## config.mk

```make
export PLATFORM = asap7
export DESIGN_NAME = serial_subtractor_flat
export DESIGN_NICKNAME = d
export VERILOG_FILES = /design/src/rtl/serial_subtractor_if.sv /design/src/rtl/serial_subtractor.sv /design/src/flat_wrapper.sv
export SDC_FILE = /design/constraint.sdc
export NUM_CORES = 1
export LEC_CHECK = 0
export BUFFER_PORTS_ARGS = -buffer_cell BUFx2_ASAP7_75t_R
export CAP_MARGIN = 20
export CORE_MARGIN = 0.5
export CORE_UTILIZATION = 55
export CORNER = BC
export CTS_CLUSTER_DIAMETER = 5
export DETAILED_ROUTE_END_ITERATION = 10
export GPL_TIMING_DRIVEN = 0
export PLACE_DENSITY = 0.84
export SYNTH_ARGS = -nofsm -noshare
export SYNTH_HDL_FRONTEND = slang
export SYNTH_SLANG_ARGS = --single-unit
```

## constraint.sdc

```tcl
# times in ps, capacitances in fF
create_clock -name clk -period 160 [get_ports clk]
set_input_delay 32 -clock clk [delete_from_list [all_inputs] [get_ports clk]]
set_output_delay 32 -clock clk [all_outputs]
set_load 1 [all_outputs]
```

## src/rtl/serial_subtractor_if.sv

```systemverilog
// serial_subtractor_if: start/busy/done handshake and operand/result bus
// for the bit-serial subtractor.
interface serial_subtractor_if #(
  parameter int WIDTH = 4
);
  logic             start;
  logic [WIDTH-1:0] x;
  logic [WIDTH-1:0] y;
  logic             busy;
  logic             done;
  logic [WIDTH:0]   z;
  logic             neg;

  modport master (
    output start,
    output x,
    output y,
    input  busy,
    input  done,
    input  z,
    input  neg
  );

  modport slave (
    input  start,
    input  x,
    input  y,
    output busy,
    output done,
    output z,
    output neg
  );
endinterface

```

## src/rtl/serial_subtractor.sv

```systemverilog
// serial_subtractor: bit-serial z = x - y, one bit per clock, LSB first.
// Optional macro SERIAL_SUB_SAT_EN clamps negative results to zero.
module serial_subtractor #(
  parameter int WIDTH = 4
) (
  input logic                clk,
  input logic                rst_n,
  serial_subtractor_if.slave bus
);

  localparam int CW = (WIDTH > 1) ? $clog2(WIDTH) : 1;

  typedef enum logic {
    IDLE,
    RUN
  } state_t;

  state_t           r_state;
  logic [WIDTH-1:0] r_a;
  logic [WIDTH-1:0] r_b;
  logic [WIDTH-1:0] r_res;
  logic             r_borrow;
  logic [CW-1:0]    r_cnt;
  logic             r_busy;
  logic             r_done;
  logic [WIDTH:0]   r_z;
  logic             r_neg;

  logic             w_a;
  logic             w_b;
  logic             w_w;
  logic             w_d;
  logic             w_bout;
  logic             w_last;
  logic [WIDTH-1:0] w_res_next;
  logic [WIDTH:0]   w_z_fin;

  // full-subtractor cell plus next result word
  always_comb begin
    w_a    = r_a[0];
    w_b    = r_b[0];
    w_w    = r_borrow;
    w_d    = w_a ^ w_b ^ w_w;
    w_bout = (~w_a & w_b) | (~(w_a ^ w_b) & w_w);
    w_last = (r_cnt == CW'(WIDTH - 1));
    w_res_next = r_res >> 1;
    w_res_next[WIDTH-1] = w_d;
`ifdef SERIAL_SUB_SAT_EN
    w_z_fin = w_bout ? '0 : {w_bout, w_res_next};
`else
    w_z_fin = {w_bout, w_res_next};
`endif
  end

  // control FSM with registered handshake and result outputs
  always_ff @(posedge clk or negedge rst_n) begin
    if (!rst_n) begin
      r_state  <= IDLE;
      r_a      <= '0;
      r_b      <= '0;
      r_res    <= '0;
      r_borrow <= 1'b0;
      r_cnt    <= '0;
      r_busy   <= 1'b0;
      r_done   <= 1'b0;
      r_z      <= '0;
      r_neg    <= 1'b0;
    end else begin
      r_done <= 1'b0;
      unique case (r_state)
        IDLE: begin
          if (bus.start) begin
            r_a      <= bus.x;
            r_b      <= bus.y;
            r_res    <= '0;
            r_borrow <= 1'b0;
            r_cnt    <= '0;
            r_busy   <= 1'b1;
            r_state  <= RUN;
          end
        end
        RUN: begin
          r_a      <= r_a >> 1;
          r_b      <= r_b >> 1;
          r_res    <= w_res_next;
          r_borrow <= w_bout;
          r_cnt    <= r_cnt + CW'(1);
          if (w_last) begin
            r_z     <= w_z_fin;
            r_neg   <= w_bout;
            r_done  <= 1'b1;
            r_busy  <= 1'b0;
            r_state <= IDLE;
          end
        end
        default: r_state <= IDLE;
      endcase
    end
  end

  assign bus.busy = r_busy;
  assign bus.done = r_done;
  assign bus.z    = r_z;
  assign bus.neg  = r_neg;

endmodule

```

## src/flat_wrapper.sv

```systemverilog
// flat-port wrapper written by rule: the top's interface ports become plain ports
module serial_subtractor_flat 
#(
  parameter int WIDTH = 4
)
  (clk, rst_n, bus_start, bus_x, bus_y, bus_busy, bus_done, bus_z, bus_neg);
  serial_subtractor_if #(.WIDTH(WIDTH)) bus_i ();
  input logic clk;
  input logic rst_n;
  input wire logic [$bits(bus_i.start)-1:0] bus_start;
  input wire logic [$bits(bus_i.x)-1:0] bus_x;
  input wire logic [$bits(bus_i.y)-1:0] bus_y;
  output wire logic [$bits(bus_i.busy)-1:0] bus_busy;
  output wire logic [$bits(bus_i.done)-1:0] bus_done;
  output wire logic [$bits(bus_i.z)-1:0] bus_z;
  output wire logic [$bits(bus_i.neg)-1:0] bus_neg;
  assign bus_i.start = bus_start;
  assign bus_i.x = bus_x;
  assign bus_i.y = bus_y;
  assign bus_busy = bus_i.busy;
  assign bus_done = bus_i.done;
  assign bus_z = bus_i.z;
  assign bus_neg = bus_i.neg;
  serial_subtractor #(.WIDTH(WIDTH)) u_core (.clk(clk), .rst_n(rst_n), .bus(bus_i));
endmodule
```

Yosys cells after proc, flatten, opt, wreduce, memory -nomap -nowiden:

Index checks and enable logic that the tools add are counted.

* $add $sub $neg: 1
* multiply operators: 0
* divide/modulo/power cells: 0
* order comparisons: 0
* equality and inequality tests: 3
* shifts and indexed selects: 0
* multiplexer cells: 18
* bitwise operators: 8
* reductions and logical operators: 2

Operators with widths (number)
* 4-bit case mux with 2 select lines: 3
* 4-bit two-way mux: 3
* 1-bit two-way mux: 7
* 1-bit case mux with 2 select lines: 3
* 2-bit inequality test (second input constant): 2
* 2-bit case mux with 2 select lines: 1
* 2-bit AND reduction: 2
* 1-bit NOT: 3
* 2-bit by 1-bit adder with 2-bit output (second input constant): 1
* 1-bit AND: 2
* 2-bit == test (second input constant): 1
* 2-bit two-way mux: 1
* 1-bit bitwise XOR: 2
* 1-bit bitwise OR: 1

* register bits: 24
* latch bits: 0
* RAM bits: 0
* memory bits (read-only): 0
* bits of input ports: 11
* output and inout port bits: 8
* word-level logic and storage cells: 42
* memories: 0

Longest topological paths before layout:

Gate-level depths: netlist of the first run.

* depth in word-level cells: 5
* depth in mapped cells: 5
* depth with buffers taken out: 4

Worst setup path after synthesis of the first run:

Ideal clock, no wire load.

* path type: register -> register
* start point: register u_core.r_state
* end point: register u_core.r_a[2]
* library setup time: 15.2 ps
* arrival: 120.3 ps
* required time: 144.8 ps
* path slack: 24.5 ps
* cell stages (with the launch flop): 4
* buffers on the path: 1
* clock period less this slack: 135.5 ps
* cell sequence: DFFASRHQNx1 -> BUFx2 -> OA211x2 -> AOI21x1

* longest elaborated chain between the ends: 2
* elaborated cells on any way between the ends: 3
* classes of those cells: eq/ne (1); mux (1); bitwise (1)

RTL lines
* start, declared: line serial_subtractor.sv:18 `state_t r_state;`
* start signal, assigned: line serial_subtractor.sv:58 `r_state <= IDLE;`
* start signal, assigned: line serial_subtractor.sv:79 `r_state <= RUN;`
* start signal, assigned: line serial_subtractor.sv:93 `r_state <= IDLE;`
* 1-bit NOT: line serial_subtractor.sv:70 `unique case (r_state)`
* 4-bit case mux with 2 select lines / 2-bit inequality test (equally long branches)
* end signal, assigned: line serial_subtractor.sv:73 `r_a <= bus.x;`
* end signal, assigned: line serial_subtractor.sv:83 `r_a <= r_a >> 1;`
* end, declared: line serial_subtractor.sv:19 `logic [WIDTH-1:0] r_a;`

Parallel ways exist; a longest one is shown, timed or not.
A chain may end at the register's enable or synchronous reset.

Worst setup path in the final report of the first run:

* start point: register u_core.r_state
* end point: register u_core.r_b[0]

* longest elaborated chain between the ends: 2
* elaborated cells on any way between the ends: 3
* classes of those cells: eq/ne (1); mux (1); bitwise (1)

RTL lines
* 1-bit NOT: line serial_subtractor.sv:70
* 4-bit case mux with 2 select lines / 2-bit inequality test (equally long branches)
* end signal, assigned: line serial_subtractor.sv:74 `r_b <= bus.y;`
* end signal, assigned: line serial_subtractor.sv:84 `r_b <= r_b >> 1;`
* end, declared: line serial_subtractor.sv:20 `logic [WIDTH-1:0] r_b;`

Parallel ways exist; a longest one is shown, timed or not.

==> summary.md, run 1 <==
| Metric | Value |
|---|---|
| Status | `completed` |
| Area of the multi-input gates | `5.22 sq um` |
| Vias in the first global route | `902` |
| Final hold violation count | `0` |
| Worst-margin pin slew | `70.4 ps` |
| Diode count | `0` |
| Slew Limit Fails | `0` |
| Starting Density | `0.568` |
| Part of the cycle the worst path needs | `0.948` |
| Critical Path Start | `u_core.r_state` |
| Critical Path Max Stage Delay | `61 ps` |
| First-pass GRT wire length | `379 microns` |
| Full die area | `38.6 sq um` |
| F_max | `6590 MHz` |
| Clk buf depth | `2` |
| Buffers on Ports | `17` |
| Kind of end point of the critical path | `register` |
| Setup TNS | `0 ps` |
| WP data arrival | `173 ps` |
| Cell Chain, Critical Path | `BUFx2 > OA211x2 > AOI21x1` |
| Post-cts hold buffer count | `0` |
| Register area share after synthesis | `0.558` |
| Vias per cell | `5.36` |
| Flop2flop setup slack | `8 ps` |
| VDD IR max | `23.3 mV` |
| Power per standard cell area | `51200 nW/um^2` |
| Fillers | `142` |
| DRT iter0 DRCs | `13` |
| Clk sinks | `22` |
| Setup Fix Bufs, Post-CTS | `0` |
| Root buffer cell | `BUFx2` |
| Worst r2r dst | `u_core.r_b[0]` |
| H-tree Lvls | `1` |
| Post-Route Skew | `2.71 ps` |
| Largest net degree at the start of global routing | `23` |
| R2r startpoint | `u_core.r_state` |
| CTS resizes | `0` |
| Setup slack after layout | `8.27 ps` |
| Crit path time final | `152 ps` |
| Synth Cell Area | `14.9 sq um` |
| Pre-CTS worst setup slack | `13.3 ps` |
| Critical path class | `reg -> reg` |
| CP Depth | `3` |
| Cts bufs inserted | `3` |
| Critical path buffer and inverter count | `1` |
| Die width | `6.21 microns` |
| Startpoint types | `register` |
| Syn. warnings | `1` |
| Synth Instances | `93` |
| Hold WC Path Type | `in -> async` |
| Dpl hpwl | `162 microns` |
| Clk Latency, worst-skew pair | `34 ps` |
| Gpl congestion | `0.492` |
| Syn Area/Cell | `0.161 sq um` |
| RSZ-0062 raised after global routing | `no` |
| Register area | `8.34 sq um` |
| Relative slew margins | `0.780` |
| Required time worst endpoint | `182 ps` |
| DP Area | `18.2 sq um` |
| Crit Path Max Fanout | `10` |
| #FFs+latches synth | `22` |
| Reg clk slew, reported paths | `27 ps` |
| Ports | `19` |
| Share of layout cells above drive strength 1 | `0.348` |
| R2r worst-path depth | `3` |
| DRT Wirelength | `215 microns` |
| Nets | `148` |
| TritonCTS clock tree | `built` |
| Drt pass-1 iters | `2` |
| Die height | `6.21 microns` |
| GR Overflow Total | `0` |
| Pleak | `0.00804 uW` |
| Core area | `26.3 sq um` |
| Crit path to | `u_core.r_b[0]` |
| Family with the most delay on the worst path | `flip-flops` |
| Wire per inst | `1.24 microns` |
| Netlist cell types | `22` |
| Final Cell Area | `18.6 sq um` |
| Tot GR Track Use | `0.0804` |
| Setup violators final | `0` |
| # DRC | `0` |
| Core Rows | `19` |
| Layout area overhead | `24.5%` |
| Slowest stage cell, crit path | `DFFASRHQNx1` |
| Max Cap Viol | `0` |
| Post-route ant nets | `0` |
| Total number of vias | `927` |
-- cells in the final DEF (no fill, tap or decap), types with 3 or more instances in the layout --
cell type | netlist | layout
OAI21x1 | 4 | 4
TIEHIx1 | 1 | 22
AO21x1 | 4 | 4
OR3x1 | 3 | 3
BUFx2 | 3 | 23
NAND2x1 | 12 | 12
INVx1 | 12 | 12
OA211x2 | 8 | 8
DFFASRHQNx1 | 22 | 22
AND2x2 | 4 | 4
OA21x2 | 4 | 4
AOI21x1 | 6 | 6
-- metrics by stage --
stage / std cells / hold slack [ps] / utilization / total power, uW
final: 173 / 3.29 / 0.707 / 952
after global routing: 173 / 2.99 / 0.707 / 984
after detailed placement: 169 / 38.5 / 0.692 / 845
after CTS: 173 / 3.77 / 0.707 / 956
after global placement: 169 / 38.0 / 0.692 / 835
after floorplan: 114 / 15.1 / - / 761
-- area by class of cell --
type                    count  share of cell area
plain buffers               6              0.0368
clock buffers               4              0.0212
inverters                  14              0.0353
multi-input cells          50               0.281
flip-flops and latches     22               0.448
well taps                  38              0.0596
tie cells                  22              0.0517
repair buffers             17              0.0666
-- metal layers --
layer / up-vias / part of all wire / wire length (microns) / global-route usage
M1: 358 / - / - / -
M2: 512 / 0.39 / 83 / 0.194
M3: 48 / 0.52 / 111 / 0.163
M4: 9 / 0.079 / 17 / 0.0176
M5: 0 / 0.014 / 3 / 0.0217
M6: 0 / 0 / 0 / 0
M7: - / 0 / 0 / 0
-- cell families after synthesis --
logic type / Yosys count / synth area share
DFF: 22 / 0.558
buffers and inverters: 20 / 0.0898
and+or+nand+nor: 22 / 0.130
other: 1 / 0.00293
adders and majority gates: 1 / 0.0137
AOI/OAI and AO/OA: 27 / 0.206
-- where the power goes --
group,leakage (uW),switching (uW),internal [uW],total [uW]
registers,0.00254,73.0,346,419
logic,0.00522,195,222,417
clock network,0.000283,61.8,53.7,115
-- flip-flops by register name (all words and copies together), names as in the netlist --
register,cells
u_core.r_a,4
u_core.bus.done,1
u_core.r_res,3
u_core.r_borrow,1
u_core.bus.neg,1
u_core.bus.busy,1
u_core.bus.z,4
u_core.r_cnt,2
u_core.r_state,1
u_core.r_b,4
-- cell usage after synthesis, drive strengths merged --
| cell type | count | area share |
|---|---|---|
| OAI21 | 4 | 0.031 |
| OA211 | 8 | 0.062 |
| NAND2 | 12 | 0.070 |
| INV | 14 | 0.044 |
| OA31 | 1 | 0.015 |
| BUF | 6 | 0.046 |
| AND2 | 4 | 0.023 |
| OA21 | 4 | 0.027 |
| OR3 | 4 | 0.024 |
| AO21 | 4 | 0.023 |
| TIEHI | 1 | 0.0029 |
| NOR2 | 1 | 0.0059 |
| DFFASRHQN | 22 | 0.56 |
| AND3 | 1 | 0.0059 |
| FA | 1 | 0.014 |
| AOI21 | 6 | 0.047 |
-- how the worst min path moves through the flow --
stage	startpoint	endpoint	cells past startpoint
6_report	rst_n	u_core.bus.z[1]	1
5_1_grt	rst_n	u_core.bus.z[0]	1
4_1_cts	rst_n	u_core.bus.z[0]	1
3_5_place_dp	u_core.r_b[2]	u_core.r_b[1]	1
3_3_place_gp	u_core.r_b[2]	u_core.r_b[1]	1
2_1_floorplan	rst_n	u_core.bus.busy	0
Note: power is estimated with default switching activity, not from simulation.
==> run 2, diff against run 1 <==
--- a/config.mk
+++ b/config.mk
@@ -13,7 +13,7 @@
 export CTS_CLUSTER_DIAMETER = 5
 export DETAILED_ROUTE_END_ITERATION = 10
 export GPL_TIMING_DRIVEN = 0
-export PLACE_DENSITY = 0.84
+export PLACE_DENSITY = 0.79
 export SYNTH_ARGS = -nofsm -noshare
 export SYNTH_HDL_FRONTEND = slang
 export SYNTH_SLANG_ARGS = --single-unit
==> run 2 against run 1 <==
  * Power decreased by 3.5%
  * Final area is 0.94% lower
  * Setup slack better by 1.8 ps
  * Non-clock buffer count unchanged
  * Sequential cell count unchanged
  * Critical path depth did not move
  * Routed wire length rose by 1.4%
  * Clock-buffer cell count shrank 1
  * Sequential share of layout area is 0.43 points higher
  * Register-to-register slack better by 2 ps
  * First-iteration DRC count shrank 46%
  * Final cell count is 0.58% lower
==> summary.md, run 2 (synthesis results as in run 1) <==
| Metric | Value |
|---|---|
| Clk sinks | `22 (unchanged)` |
| Required time worst endpoint | `181 ps (was 182 ps)` |
| First-pass GRT wire length | `377 microns (was 379 microns)` |
| Status | `completed (unchanged)` |
| Gpl congestion | `0.498 (was 0.492)` |
| Nets | `148 (unchanged)` |
| Slew Limit Fails | `0 (unchanged)` |
| Post-layout util | `0.700 (was 0.707)` |
| Buffers on Ports | `17 (unchanged)` |
| Setup Fix Bufs, Post-CTS | `0 (unchanged)` |
| Commonest non-fill, non-tap cell in the layout | `BUFx2 (unchanged)` |
| Post-cts hold buffer count | `0 (unchanged)` |
| VDD IR max | `20.0 mV (was 23.3 mV)` |
| # DRC | `0 (unchanged)` |
| TritonCTS clock tree | `built (unchanged)` |
| Crit Path Max Fanout | `10 (unchanged)` |
| Critical path class | `reg -> reg (unchanged)` |
| Reg clk slew, reported paths | `25 ps (was 27 ps)` |
| Final hold violation count | `0 (unchanged)` |
| Share of layout cells above drive strength 1 | `0.343 (was 0.348)` |
| Dpl hpwl | `166 microns (was 162 microns)` |
| F_max | `6670 MHz (was 6590 MHz)` |
| H-tree Lvls | `1 (unchanged)` |
| Starting Density | `0.568 (unchanged)` |
| Clk buf depth | `2 (unchanged)` |
| Wire per inst | `1.27 microns (was 1.24 microns)` |
| Crit path time final | `150 ps (was 152 ps)` |
| DRT iter0 DRCs | `7 (was 13)` |
| Total number of vias | `929 (was 927)` |
| Vias per cell | `5.40 (was 5.36)` |
| Most frequent cells in the layout | `BUFx2, DFFASRHQNx1, TIEHIx1, INVx1, NAND2x1 (unchanged)` |
| Core Rows | `19 (unchanged)` |
| Startpoint types | `register (unchanged)` |
| Cts bufs inserted | `3 (unchanged)` |
| Pleak | `0.00789 uW (was 0.00804 uW)` |
| Setup TNS | `0 ps (unchanged)` |
| Die width | `6.21 microns (unchanged)` |
| GR Overflow Total | `0 (unchanged)` |
| DRT Wirelength | `218 microns (was 215 microns)` |
| Layout area overhead | `23.3% (was 24.5%)` |
| Ports | `19 (unchanged)` |
| Worst-margin pin slew | `75.1 ps (was 70.4 ps)` |
| Diode count | `0 (unchanged)` |
| Root buffer cell | `BUFx2 (unchanged)` |
| Part of the cycle the worst path needs | `0.937 (was 0.948)` |
| Min Hold Slack | `3.16 ps (was 3.29 ps)` |
| Hold WC Path Type | `in -> async (unchanged)` |
| Vias in the first global route | `895 (was 902)` |
| Power per standard cell area | `49800 nW/um^2 (was 51200 nW/um^2)` |
| Relative slew margins | `0.765 (was 0.780)` |
| Clk Latency, worst-skew pair | `33 ps (was 34 ps)` |
| WP data arrival | `171 ps (was 173 ps)` |
| Max Cap Viol | `0 (unchanged)` |
| Largest net degree at the start of global routing | `23 (unchanged)` |
| Drt pass-1 iters | `2 (unchanged)` |
| Post-route ant nets | `0 (unchanged)` |
| CTS resizes | `0 (unchanged)` |
| Die height | `6.21 microns (unchanged)` |
| RSZ-0062 raised after global routing | `no (unchanged)` |
| Full die area | `38.6 sq um (unchanged)` |
| Kind of end point of the critical path | `register (unchanged)` |
| Tot GR Track Use | `0.0825 (was 0.0804)` |
| Setup violators final | `0 (unchanged)` |
| Core area | `26.3 sq um (unchanged)` |
| Post-Route Skew | `2.53 ps (was 2.71 ps)` |
==> run 2: stage by stage <==
| step | total power [uW] | setup WS [ps] | instances | area [sq um] |
|---|---|---|---|---|
| global route | 951 | 3.47 | 172 | 18.4 |
| CTS | 923 | 9.49 | 172 | 18.4 |
| detailed placement | 845 | 12.9 | 169 | 18.2 |
| floorplan | 761 | 24.5 | 114 | 15.9 |
| finish | 918 | 10.1 | 172 | 18.4 |
| global placement | 835 | 13.9 | 169 | 18.2 |
==> run 2: critical path: stages (launching register included) <==
cell and delay (ps):
DFFASRHQNx1 60, BUFx2 33, OA211x2 34, AOI21x1 9
==> run 2: power breakdown <==
| part | total, uW | leakage (uW) | switching [uW] | internal, uW |
|---|---|---|---|---|
| Clock | 83.0 | 0.000130 | 57.2 | 25.8 |
| Combinational | 416 | 0.00522 | 194 | 222 |
| Sequential | 419 | 0.00254 | 72.8 | 346 |
| Total | 918 | 0.00789 | 324 | 594 |
==> run 2: path summary, 6_finish.rpt <==
| path | from | endpoint | slack (ps) | cells past startpoint |
|---|---|---|---|---|
| min reg2reg | u_core.r_b[2] | u_core.r_b[1] | 39 | 1 |
| min | rst_n | u_core.bus.done | 3 | 1 |
| max reg2reg | u_core.r_state | u_core.r_b[0] | 10 | 3 |
| min in group clk | bus_x[3] | u_core.r_a[3] | 15 | 2 |
| max | u_core.r_state | u_core.r_b[0] | 10 | 3 |
| max in group asynchronous | rst_n | u_core.r_b[2] | 138 | 1 |
==> run 2: routing by layer <==
| metal | part of all wire | routed length [microns] | global-route usage | vias up |
|---|---|---|---|---|
| M7 | 0 | 0 | 0 | - |
| M6 | 0 | 0 | 0 | 0 |
| M5 | 0.014 | 3 | 0.0290 | 0 |
| M4 | 0.069 | 15 | 0.0164 | 7 |
| M3 | 0.54 | 118 | 0.171 | 44 |
| M2 | 0.37 | 81 | 0.189 | 521 |
| M1 | - | - | - | 357 |
==> run 2: final cells by class <==
cell class,instances,area (sq um)
Multi-Input combinational cell,50,5.22
Tie cell,22,0.962
Buffer,6,0.685
Tap cell,38,1.11
Sequential cell,22,8.34
Clock buffer,3,0.219
Inverter,14,0.656
Fill cell,144,7.89
Timing Repair Buffer,17,1.24
==> run 3, diff against run 2 <==
--- a/config.mk
+++ b/config.mk
@@ -5,15 +5,16 @@
 export SDC_FILE = /design/constraint.sdc
 export NUM_CORES = 1
 export LEC_CHECK = 0
+export ABC_AREA = 1
 export BUFFER_PORTS_ARGS = -buffer_cell BUFx2_ASAP7_75t_R
 export CAP_MARGIN = 20
 export CORE_MARGIN = 0.5
-export CORE_UTILIZATION = 55
+export CORE_UTILIZATION = 56
 export CORNER = BC
 export CTS_CLUSTER_DIAMETER = 5
 export DETAILED_ROUTE_END_ITERATION = 10
 export GPL_TIMING_DRIVEN = 0
-export PLACE_DENSITY = 0.79
+export PLACE_DENSITY = 0.8
 export SYNTH_ARGS = -nofsm -noshare
 export SYNTH_HDL_FRONTEND = slang
 export SYNTH_SLANG_ARGS = --single-unit
==> run 3 against run 2 <==
  * Clock power rose by 14%
  * Sequential share of layout area fell by 4.6 points
  * Critical path depth did not move
  * Power rose by 5.8%
  * Highest routed layer unchanged
==> summary.md, run 3 <==
| Metric | Value |
|---|---|
| Status | `completed (unchanged)` |
| Kind of end point of the critical path | `output port (was register)` |
| Power per standard cell area | `47300 nW/um^2 (was 49800 nW/um^2)` |
| Final hold violation count | `0 (unchanged)` |
| Part of the cycle the worst path needs | `0.946 (was 0.937)` |
| Worst-margin pin slew | `70.6 ps (was 75.1 ps)` |
| Critical path class | `reg -> out (was reg -> reg)` |
| Yosys top cell area share | `0.495 (was 0.558)` |
| Required time worst endpoint | `128 ps (was 181 ps)` |
| Post-Route Skew | `3.27 ps (was 2.53 ps)` |
| Crit Path Max Fanout | `3 (was 10)` |
| Synth Instances | `113 (was 93)` |
| DRT Wirelength | `216 microns (was 218 microns)` |
| DRT iter0 DRCs | `7 (unchanged)` |
| Logic pwr share | `0.502 (was 0.453)` |
| Crit path time final | `151 ps (was 150 ps)` |
| Root buffer cell | `BUFx2 (unchanged)` |
| Most frequent cells in the layout | `INVx1, BUFx2, DFFASRHQNx1, TIEHIx1, NAND2x1 (was BUFx2, DFFASRHQNx1, TIEHIx1, INVx1, NAND2x1)` |
| Post-route ant nets | `0 (unchanged)` |
| Syn Area/Cell | `0.149 sq um (was 0.161 sq um)` |
| Vias in the first global route | `1012 (was 895)` |
| Full die area | `42.0 sq um (was 38.6 sq um)` |
| Slew Limit Fails | `0 (unchanged)` |
| Netlist cell types | `19 (was 22)` |
| VDD IR max | `28.2 mV (was 20.0 mV)` |
| Register area share after synthesis | `0.495 (was 0.558)` |
| Pleak | `0.00853 uW (was 0.00789 uW)` |
| Clock power share | `0.098 (was 0.090)` |
| Share of layout cells above drive strength 1 | `0.199 (was 0.343)` |
| Net Switching | `440 uW (was 324 uW)` |
| Syn. warnings | `1 (unchanged)` |
| DP Area | `20.2 sq um (was 18.2 sq um)` |
| Post-synth top cells | `INVx1, DFFASRHQNx1, NAND2x1 (was DFFASRHQNx1, INVx1, NAND2x1)` |
| Area contributors post-synth | `DFFASRHQNx1, NAND2x1, INVx1 (was DFFASRHQNx1, NAND2x1, OA211x2)` |
| Core area | `29.2 sq um (was 26.3 sq um)` |
| Vias per cell | `5.10 (was 5.40)` |
| Relative slew margins | `0.780 (was 0.765)` |
| Drt pass-1 iters | `2 (unchanged)` |
| Hold WC Path Type | `in -> async (unchanged)` |
| Ports | `19 (unchanged)` |
| Post-synthesis async set-or-reset flop share | `1.00 (unchanged)` |
| GR Overflow Total | `0 (unchanged)` |
| Clk buf depth | `2 (unchanged)` |
| Largest net degree at the start of global routing | `23 (unchanged)` |
| Gpl congestion | `0.489 (was 0.498)` |
| # DRC | `0 (unchanged)` |
| #FFs+latches synth | `22 (unchanged)` |
| Synth area leader | `DFFASRHQNx1 (unchanged)` |
| Post-layout util | `0.704 (was 0.700)` |
| Flop2flop setup slack | `12 ps (was 10 ps)` |
| H-tree Lvls | `1 (unchanged)` |
| Nets | `169 (was 148)` |
| TritonCTS clock tree | `built (unchanged)` |
| Top-count cell post-synth | `INVx1 (was DFFASRHQNx1)` |
| Diode count | `0 (unchanged)` |
| Layout area overhead | `21.9% (was 23.3%)` |
| R2r startpoint | `u_core.r_state (unchanged)` |
| Die width | `6.48 microns (was 6.21 microns)` |
| R2r worst-path depth | `4 (was 3)` |
| Post-cts hold buffer count | `0 (unchanged)` |
| Buffers on Ports | `18 (was 17)` |
| Reg clk slew, reported paths | `29 ps (was 25 ps)` |
| Dpl hpwl | `173 microns (was 166 microns)` |
| Wire per inst | `1.10 microns (was 1.27 microns)` |
| WP data arrival | `119 ps (was 171 ps)` |
| Setup TNS | `0 ps (unchanged)` |
| Cts bufs inserted | `3 (unchanged)` |
| First-pass GRT wire length | `405 microns (was 377 microns)` |
| M3 wire length | `116 microns (was 118 microns)` |
| F_max | `6610 MHz (was 6670 MHz)` |
| M2 Wirelength | `76 microns (was 81 microns)` |
| Startpoint types | `register (unchanged)` |
| Clk sinks | `22 (unchanged)` |
| Highest routed layer | `M5 (unchanged)` |
| Part of the power in registers | `0.400 (was 0.456)` |
| Die height | `6.48 microns (was 6.21 microns)` |
| Worst r2r dst | `u_core.r_a[1] (was u_core.r_b[0])` |
| Synth Cell Area | `16.8 sq um (was 14.9 sq um)` |
| Clk Latency, worst-skew pair | `36 ps (was 33 ps)` |
| Starting Density | `0.578 (was 0.568)` |
| Critical Path Start | `u_core.bus.neg (was u_core.r_state)` |
| Core Rows | `20 (was 19)` |
| Setup Fix Bufs, Post-CTS | `0 (unchanged)` |
| Final Cell Area | `20.5 sq um (was 18.4 sq um)` |
| Net Sw Frac | `0.453 (was 0.353)` |
| Prevailing post-synth register cell | `DFFASRHQNx1 (unchanged)` |
| Max Cap Viol | `0 (unchanged)` |
| RSZ-0062 raised after global routing | `no (unchanged)` |
| Total number of vias | `1000 (was 929)` |
| Pint | `531 uW (was 594 uW)` |
| Setup violators final | `0 (unchanged)` |
| Routed length on M4 | `15 microns (unchanged)` |
| Tot GR Track Use | `0.0744 (was 0.0825)` |
| Commonest non-fill, non-tap cell in the layout | `INVx1 (was BUFx2)` |
| CTS resizes | `0 (unchanged)` |
[run 3: changes by cell type after synthesis, sizes merged, moves of 3 or more]
cell   before  now
NAND3       0    5
NOR2        1    9
AO21        4    1
OA21        4    0
OAI21       4    9
OR3         4    0
BUF         6    3
NAND2      12   22
INV        14   26
OAI22       0    6
OA211       8    0
[run 3: power by group through the flow]
stage               clock, uW  sequential [uW]  combinational (uW)
floorplan                   0              388                 417
global placement            0              393                 486
detailed placement          0              396                 492
CTS                      96.9              389                 493
global route              102              393                 515
finish                   95.0              388                 488
[run 3: how the worst max path moves through the flow]
stage	end	cells past startpoint	slack [ps]
after floorplan	u_core.r_res[3]	4	21
after global placement	u_core.r_res[3]	4	16
after detailed placement	u_core.r_res[3]	4	15
after CTS	bus_z[4]	3	7
after global routing	bus_z[4]	3	3
final	bus_z[4]	3	9
[run 3: critical path, stage by stage, from the launching register on]
cell	delay (ps)
DFFASRHQNx1	42
INVx1	13
BUFx2	16
BUFx2	13
[run 3: through the flow]
stage | hold slack (ps) | setup slack, ps | instances | total power (uW)
floorplan | 15.1 | 20.7 | 134 | 805
global placement | 37.2 | 15.8 | 192 | 878
detailed placement | 37.7 | 15.4 | 192 | 887
CTS | 1.34 | 7.18 | 196 | 979
global route | 0.791 | 3.12 | 196 | 1010
finish | 1.18 | 8.63 | 196 | 971
[run 3: kinds of logic (layout without fill, tap and decap cells)]
family / count (synthesis) / count (layout) / share of synthesized area
and+or+nand+nor: 39 / 39 / 0.239
buffers and inverters: 29 / 51 / 0.0970
DFF: 22 / 22 / 0.495
AOI/OAI and AO/OA: 21 / 21 / 0.154
adders and majority gates: 1 / 1 / 0.0121
other: 1 / 22 / 0.00260
[run 3: routing by layer]
| metal | GRT usage | vias up |
|---|---|---|
| M1 | - | 403 |
| M2 | 0.154 | 533 |
| M3 | 0.162 | 51 |
| M4 | 0.0171 | 13 |
| M5 | 0.0319 | 0 |
| M6 | 0 | 0 |
| M7 | 0 | - |
[run 3: area by class of cell]
| type | instances | area [sq um] |
|---|---|---|
| flip-flops and latches | 22 | 8.34 |
| repair buffers | 18 | 1.31 |
| multi-input cells | 61 | 6.82 |
| tie cells | 22 | 0.962 |
| well taps | 40 | 1.17 |
| clock buffers | 3 | 0.219 |
| fillers | 158 | 8.63 |
| clock inverters | 1 | 0.0729 |
| inverters | 26 | 1.15 |
| plain buffers | 3 | 0.481 |
